### src/rtl/mat_vec_sequencer.sv
// Matrix-vector sequencer: sweeps the matrix store row by row, accumulates y = A*x (or A^T*x)
// in fixed point and streams each element out on a valid/ready port. Macro SATURATE_EN selects saturating accumulate.
module mat_vec_sequencer #(
    parameter int FRAC_BITS = 16,
    parameter int DIM_W     = 8
) (
    input  logic             clk,
    input  logic             reset,
    input  logic             start,
    input  logic [DIM_W-1:0] m_dim,
    input  logic [DIM_W-1:0] n_dim,
    input  logic             transpose,
    output logic             mat_read,
    output logic [DIM_W-1:0] mat_m_addr,
    output logic [DIM_W-1:0] mat_n_addr,
    output logic             mat_tr,
    input  logic [31:0]      mat_data,
    output logic [DIM_W-1:0] vec_addr,
    input  logic [31:0]      vec_data,
    output logic             y_valid,
    input  logic             y_ready,
    output logic [DIM_W-1:0] y_addr,
    output logic [31:0]      y_data,
    output logic             busy,
    output logic             done
);

    // state | meaning
    // IDLE  | waiting for start
    // ISSUE | one store/vector read per cycle across the current row
    // DRAIN | last product of the row is accumulated
    // OUT   | result element presented until accepted
    // EMPTY | zero-sized run, one filler cycle before DONE
    // DONE  | one-cycle done pulse
    typedef enum logic [2:0] {IDLE, ISSUE, DRAIN, OUT, EMPTY, DONE} state_t;

    state_t state, next;

    logic [DIM_W-1:0] r_len, c_len, r, c;
    logic             tr;
    logic             rd_d, first_d;
    logic [31:0]      acc, term, sum;
    logic signed [63:0] prod;

    always_ff @(posedge clk or posedge reset) begin
        if (reset) state <= IDLE;
        else       state <= next;
    end

    always_comb begin
        next = state;
        case (state)
            IDLE:  if (start) next = (m_dim == '0 || n_dim == '0) ? EMPTY : ISSUE;
            ISSUE: if (c == c_len - 1'b1) next = DRAIN;
            DRAIN: next = OUT;
            OUT:   if (y_ready) next = (r == r_len - 1'b1) ? DONE : ISSUE;
            EMPTY: next = DONE;
            DONE:  next = IDLE;
            default: next = IDLE;
        endcase
    end

    assign prod = $signed(mat_data) * $signed(vec_data);
    assign term = 32'(prod >>> FRAC_BITS);

`ifdef SATURATE_EN
    logic [31:0] sum_raw;
    logic        ovf;
    assign sum_raw = acc + term;
    assign ovf     = (acc[31] == term[31]) && (sum_raw[31] != acc[31]);
    assign sum     = ovf ? (acc[31] ? 32'h8000_0000 : 32'h7FFF_FFFF) : sum_raw;
`else
    assign sum = acc + term;
`endif

    always_ff @(posedge clk or posedge reset) begin
        if (reset) begin
            r_len   <= '0;
            c_len   <= '0;
            r       <= '0;
            c       <= '0;
            tr      <= 1'b0;
            rd_d    <= 1'b0;
            first_d <= 1'b0;
            acc     <= '0;
        end else begin
            rd_d    <= (state == ISSUE);
            first_d <= (state == ISSUE) && (c == '0);
            if (state == IDLE && start) begin
                r_len <= transpose ? n_dim : m_dim;
                c_len <= transpose ? m_dim : n_dim;
                tr    <= transpose;
                r     <= '0;
                c     <= '0;
            end
            if (state == ISSUE)
                c <= (c == c_len - 1'b1) ? '0 : c + 1'b1;
            if (state == OUT && y_ready)
                r <= (r == r_len - 1'b1) ? '0 : r + 1'b1;
            // Data returns one cycle after its read; the row's first term overwrites acc.
            if (rd_d)
                acc <= first_d ? term : sum;
            else if (state == OUT && y_ready)
                acc <= '0;
        end
    end

    assign mat_read   = (state == ISSUE);
    assign mat_m_addr = r;
    assign mat_n_addr = c;
    assign vec_addr   = c;
    assign mat_tr     = tr;
    assign y_valid    = (state == OUT);
    assign y_addr     = y_valid ? r : '0;
    assign y_data     = y_valid ? acc : '0;
    assign busy       = (state == ISSUE) || (state == DRAIN) || (state == OUT) || (state == EMPTY);
    assign done       = (state == DONE);

endmodule

### config.mk
export PLATFORM = ihp-sg13g2
export DESIGN_NAME = mat_vec_sequencer
export DESIGN_NICKNAME = d
export VERILOG_FILES = /design/src/rtl/mat_vec_sequencer.sv
export SDC_FILE = /design/constraint.sdc
export NUM_CORES = 2
export LEC_CHECK = 0
export ABC_AREA = 1
export BUFFER_PORTS_ARGS = -buffer_cell sg13g2_buf_2
export CORE_MARGIN = 20
export CORE_UTILIZATION = 41
export DETAILED_ROUTE_END_ITERATION = 10
export PLACE_DENSITY = 0.57
export RECOVER_POWER = 25
export SETUP_SLACK_MARGIN = 0.2
export SLEW_MARGIN = 20
export SYNTH_ARGS = -nofsm -noshare
export SYNTH_HDL_FRONTEND = slang
export SYNTH_SLANG_ARGS = --single-unit
### constraint.sdc
create_clock -name clk -period 8.2 [get_ports clk]
set_clock_uncertainty 0.2 [all_clocks]
set_input_delay 1.64 -clock clk [delete_from_list [all_inputs] [get_ports clk]]
set_output_delay 1.64 -clock clk [all_outputs]
set_load 0.1 [all_outputs]
Word level (Yosys, flattened, before mapping)
Index checks and enable logic that the tools add are counted.
- $mul: 1
- multiplexer cells: 18
- reductions and logical operators: 15
- add/sub/neg operators: 5
- eq/ne operators: 10
- operators with widths (cell ; number):
    $mux W32 ; 4
    $mux W8 ; 8
    $mul A32 B32 Y48 ; 1
    $add A32 B32 Y32 ; 1
    $logic_not A8 Y1 ; 3
    $add A8 B1 Y8 const B ; 2
    $eq A8 B8 Y1 ; 2
    $sub A8 B1 Y8 const B ; 2
    $mux W3 ; 5
    $pmux W3 S5 ; 1
    $eq A3 B2 Y1 const B ; 2
    $eq A3 B3 Y1 const B ; 2
    $reduce_bool A2 Y1 ; 3
    $logic_or A1 B1 Y1 ; 4
    $ne A2 B1 Y1 const B ; 2
    $eq A3 B1 Y1 const B ; 1
    $logic_and A1 B1 Y1 ; 3
    $logic_not A3 Y1 ; 1
    $reduce_and A3 Y1 ; 1
    $ne A2 B2 Y1 const B ; 1
- flip-flop bits (word level): 70
- logic and storage cells: 58

Logic depth before layout (Yosys ltp)
- word-level depth: 5
- gate-level depth with buffers: 76

Worst setup path before layout
No wires, ideal clock.
- kind: input to register
- start: input vec_data[7]
- end: register acc[31]
- setup time: 118 ps
- arrival: 6282 ps
- cell stages on the path: 56
- setup slack: 1600 ps
- required time: 7882 ps
- path buffers: 4
- path through: buf_16 buf_16 buf_16 nand2_1 xor2_1 xor2_1 xor2_1 xnor2_1 xnor2_1 xnor2_1 xor2_1 xnor2_1 xor2_1 xor2_1 xor2_1 xor2_1 nor2b_1 a21o_1 [... 20 more ...] nor3_2 nand2_2 nand2_2 nand2_2 nand2_2 nand2_2 nand2_2 nand2_2 nand2_2 nand2_2 nand2_2 nand2_2 nand3_1 nand2_2 nor3_1 nor2_2 nand2_2 nand2_2
- longest elaborated chain between the ends: 4
- RTL lines (item ; RTL line ; text):
    from (decl) ; 19 ; input logic [31:0] vec_data,
    $mul A32 B32 Y48 * ; 63 ; assign prod = $signed(mat_data) * $signed(vec_data);
    $add A32 B32 Y32 ; 73 ; assign sum = acc + term;
    $mux W32 * ; 102 ; acc <= first_d ? term : sum;
    $mux W32 * ; 101 ; if (rd_d)
    to (signal assigned) ; 102 ;
    to (decl) ; 42 ; logic [31:0] acc, term, sum;
Mark *: on every way between the ends. The rest lies on a longest branch, timed or not.
A chain may end at the register's enable or synchronous reset.

Worst setup path after layout
- start: input mat_data[5]
- end: register acc[31]
- longest elaborated chain between the ends: 4
- RTL lines (item ; RTL line ; text):
    from (decl) ; 17 ; input logic [31:0] mat_data,
    $mul A32 B32 Y48 * ; 63 ;
    $add A32 B32 Y32 ; 73 ;
    $mux W32 * ; 102 ;
    $mux W32 * ; 101 ;
Marks and branches as above.

==> results.yml <==
detailed_routing:
  drt_pre_antenna_iters: 5
  wl_per_cell_um: 21.6
  num_vias: 39250
  drt-initial-drc-count: 1458
  wl_mm: 152
  drc_errors: 0
  avgViaCountPerCell: 5.56
  drtAntennaViolNets: 0
die:
  rows: 108
  taps: 0
  die_x_um: 455
  fp.dieH_um: 455
  ios: 154
  dieArea_um2: 207000
  start_util_pct: 41.7
  coreArea_um2: 169000
worst_setup_path:
  r2r_end: "acc[30]"
  critPathMaxStageDelay_ns: 0.24
  crit_fanout: 8
  crit_top_cell: "nand2_2"
  end_kind: "register"
  ff2ff_path_depth: 36
  start_kind: "primary input"
  critical_path_class: "in -> reg"
  worstReg2RegStart: "acc[0]"
  critPathArrivalTime_ns: 7.27
  rrSetupSlack_ns: 5.26
  worstPathRequired_ns: 8.10
  slowest_stage: "xnor2_1"
grt:
  grt_overflow: 0
  grt_use_metal2_pct: 21.1
  gr-usage-all-layers_pct: 9.32
  grt_busiest_layer: "Metal2"
  grt_max_degree: 17
  grt_pass1_vias: 38822
  grtUsagemetal4_pct: 0.0260
  grt_pass1_wl_mm: 239
  antenna_found_initial: 0
  grtUsagemetal3_pct: 16.6
logic_synthesis:
  yosysWarnings: 1
  synth.most_common_cell: "nand2_1"
  yosysTopAreaCell: "xor2_1"
  synth_area_per_cell_um2: 10.2
  syn_inst: 6889
  synth_top_flop_cell: "dfrbpq_1"
  synth_seq_cells: 70
  syn-num-nets: 6974
  synth.distinct_cells: 36
  synth_area_leaders: "xor2_1 (19%), xnor2_1 (16%), nand2_1 (15%)"
  syn_area_um2: 70500
  ys_seq_area_share_pct: 4.86
  synth_top_area_share_pct: 19.2
  synth_common_cells: "nand2_1 (1429), xor2_1 (932), xnor2_1 (758)"
clock_network:
  cts_tree: "built"
  clock_latency_ns: 0.22
  clk_pin_slew_ns: 0.02
  numCtsBuffers: 17
  holdBufCountCts: 0
  htree_levels: 4
  root_buffer: "buf_16"
  cts.path.max_buffers: 2
  clock-sinks: 70
timing:
  hold_ws_ns: 0.0958
  fin_crit_sh_pct: 89.9
  setup_viol: 0
  max_slew.worst_pin.slew_ns: 0.511
  max_freq_mhz: 136
  finalMaxSlewViolations: 0
  fin_tns_setup_ns: 0
  rsz0062_at_grt: "yes"
  period_needed_ns: 7.37
  hold_viol: 0
  slew_headroom_pct: 79.6
  drv_fanout: 1
placement:
  place.gp.congestion: 0.522
  dp_hpwl_mm: 137
  port_buffers: 153
  dp_cells: 7019
  dpl_cell_area_um2: 70200
layout:
  instances_no_fill: 7056
  num_antenna_cells: 0
  nFillCells: 11497
  fin_area_um2: 71100
  nets: 7133
  syn_to_final_growth_pct: 0.883
  final_layout_size_suffix_gt1_share_pct: 5.61
run:
  max_cap_viol_count: 0
hold_path:
  hold_path_class: "reg -> reg"
  hp-start: "acc[31]"
  holdPathStages: 2
  whs_endpoint: "acc[31]"
status:
  violations: "fanout limit"
  status: "finished, violations left"
## layer usage
layer	up-vias	routed length, µm
Metal5	-	82
Metal4	7	3360
Metal3	601	72300
Metal2	17157	76800
Metal1	21485	-
## critical path: cells and delay by family
kind / cells / cell delay [ns]
AOI/OAI and AO/OA: 2 / 0.16
buffers and inverters: 5 / 0.88
xor gates and xnor gates: 17 / 2.99
and+or+nand+nor: 23 / 1.60
## flip-flops by register name (all words and copies together) (netlist names)
| name | flops |
|---|---|
| r_len | 8 |
| mat_tr | 1 |
| acc | 32 |
| c_len | 8 |
| first_d | 1 |
| state | 3 |
| mat_n_addr | 8 |
| mat_m_addr | 8 |
| rd_d | 1 |
## logic make-up after synthesis
kind of cell | share of synthesized area, %
compound gates | 14.3
xor+xnor | 34.8
simple gates | 35.1
buf+inv | 10.8
flops | 4.86
mux | 0.103
## layout by cell type (no fill, tap or decap)
cell	netlist	layout
a221oi_1	2	2
mux2_1	4	4
nor4_1	6	6
a21o_1	205	205
xor2_1	932	932
a22oi_1	39	39
nor2b_1	147	147
dfrbpq_1	70	70
a21oi_1	520	518
inv_2	19	19
buf_1	170	276
inv_1	694	704
buf_2	40	160
nand3_1	212	212
inv_4	2	2
nand3b_1	3	3
and3_1	1	1
nand2_2	157	158
buf_16	15	17
nand2b_2	10	10
or2_2	1	1
and2_1	206	206
or2_1	8	8
nor2_1	639	637
nand2b_1	215	215
nor3_1	39	39
a21oi_2	6	8
o21ai_1	246	246
nand4_1	4	4
nor2_2	13	15
xnor2_1	758	758
nand2_1	1429	1428
nor3_2	1	1
nor2b_2	5	5
## what timing repair did
action | in CTS | in global routing
endpoints found under the setup margin | 0 | 5
gates resized for setup | 0 | 15
setup buffers | 0 | 10
## worst max-delay path by stage
stage	startpoint	to	slack, ns	cells past startpoint
after floorplan	vec_data[7]	acc[31]	1.60	56
after global placement	mat_data[8]	acc[31]	0.60	44
after detailed placement	vec_data[4]	acc[31]	0.52	64
after CTS	vec_data[4]	acc[31]	0.75	64
after global routing	mat_data[6]	acc[31]	0.18	58
final	mat_data[5]	acc[31]	0.83	47
## through the flow
stage | setup WS (ns) | utilization (%)
after floorplan | 1.60 | -
after global placement | 0.601 | 41.5
after detailed placement | 0.525 | 41.5
after CTS | 0.752 | 42.0
after global routing | 0.183 | 42.1
final | 0.825 | 42.1
## layout make-up
type                    instances  area, µm²  area share, %
clock buffers                  17        771           1.08
flip-flops and latches         70       3430           4.82
inverters                     715       3940           5.54
clock inverters                10       54.4         0.0765
multi-input cells            5808      59500           83.6
repair buffers                436       3450           4.86
Power is not shown: default switching activity piles up to over one toggle a cycle in this logic, so the estimate is an artifact.
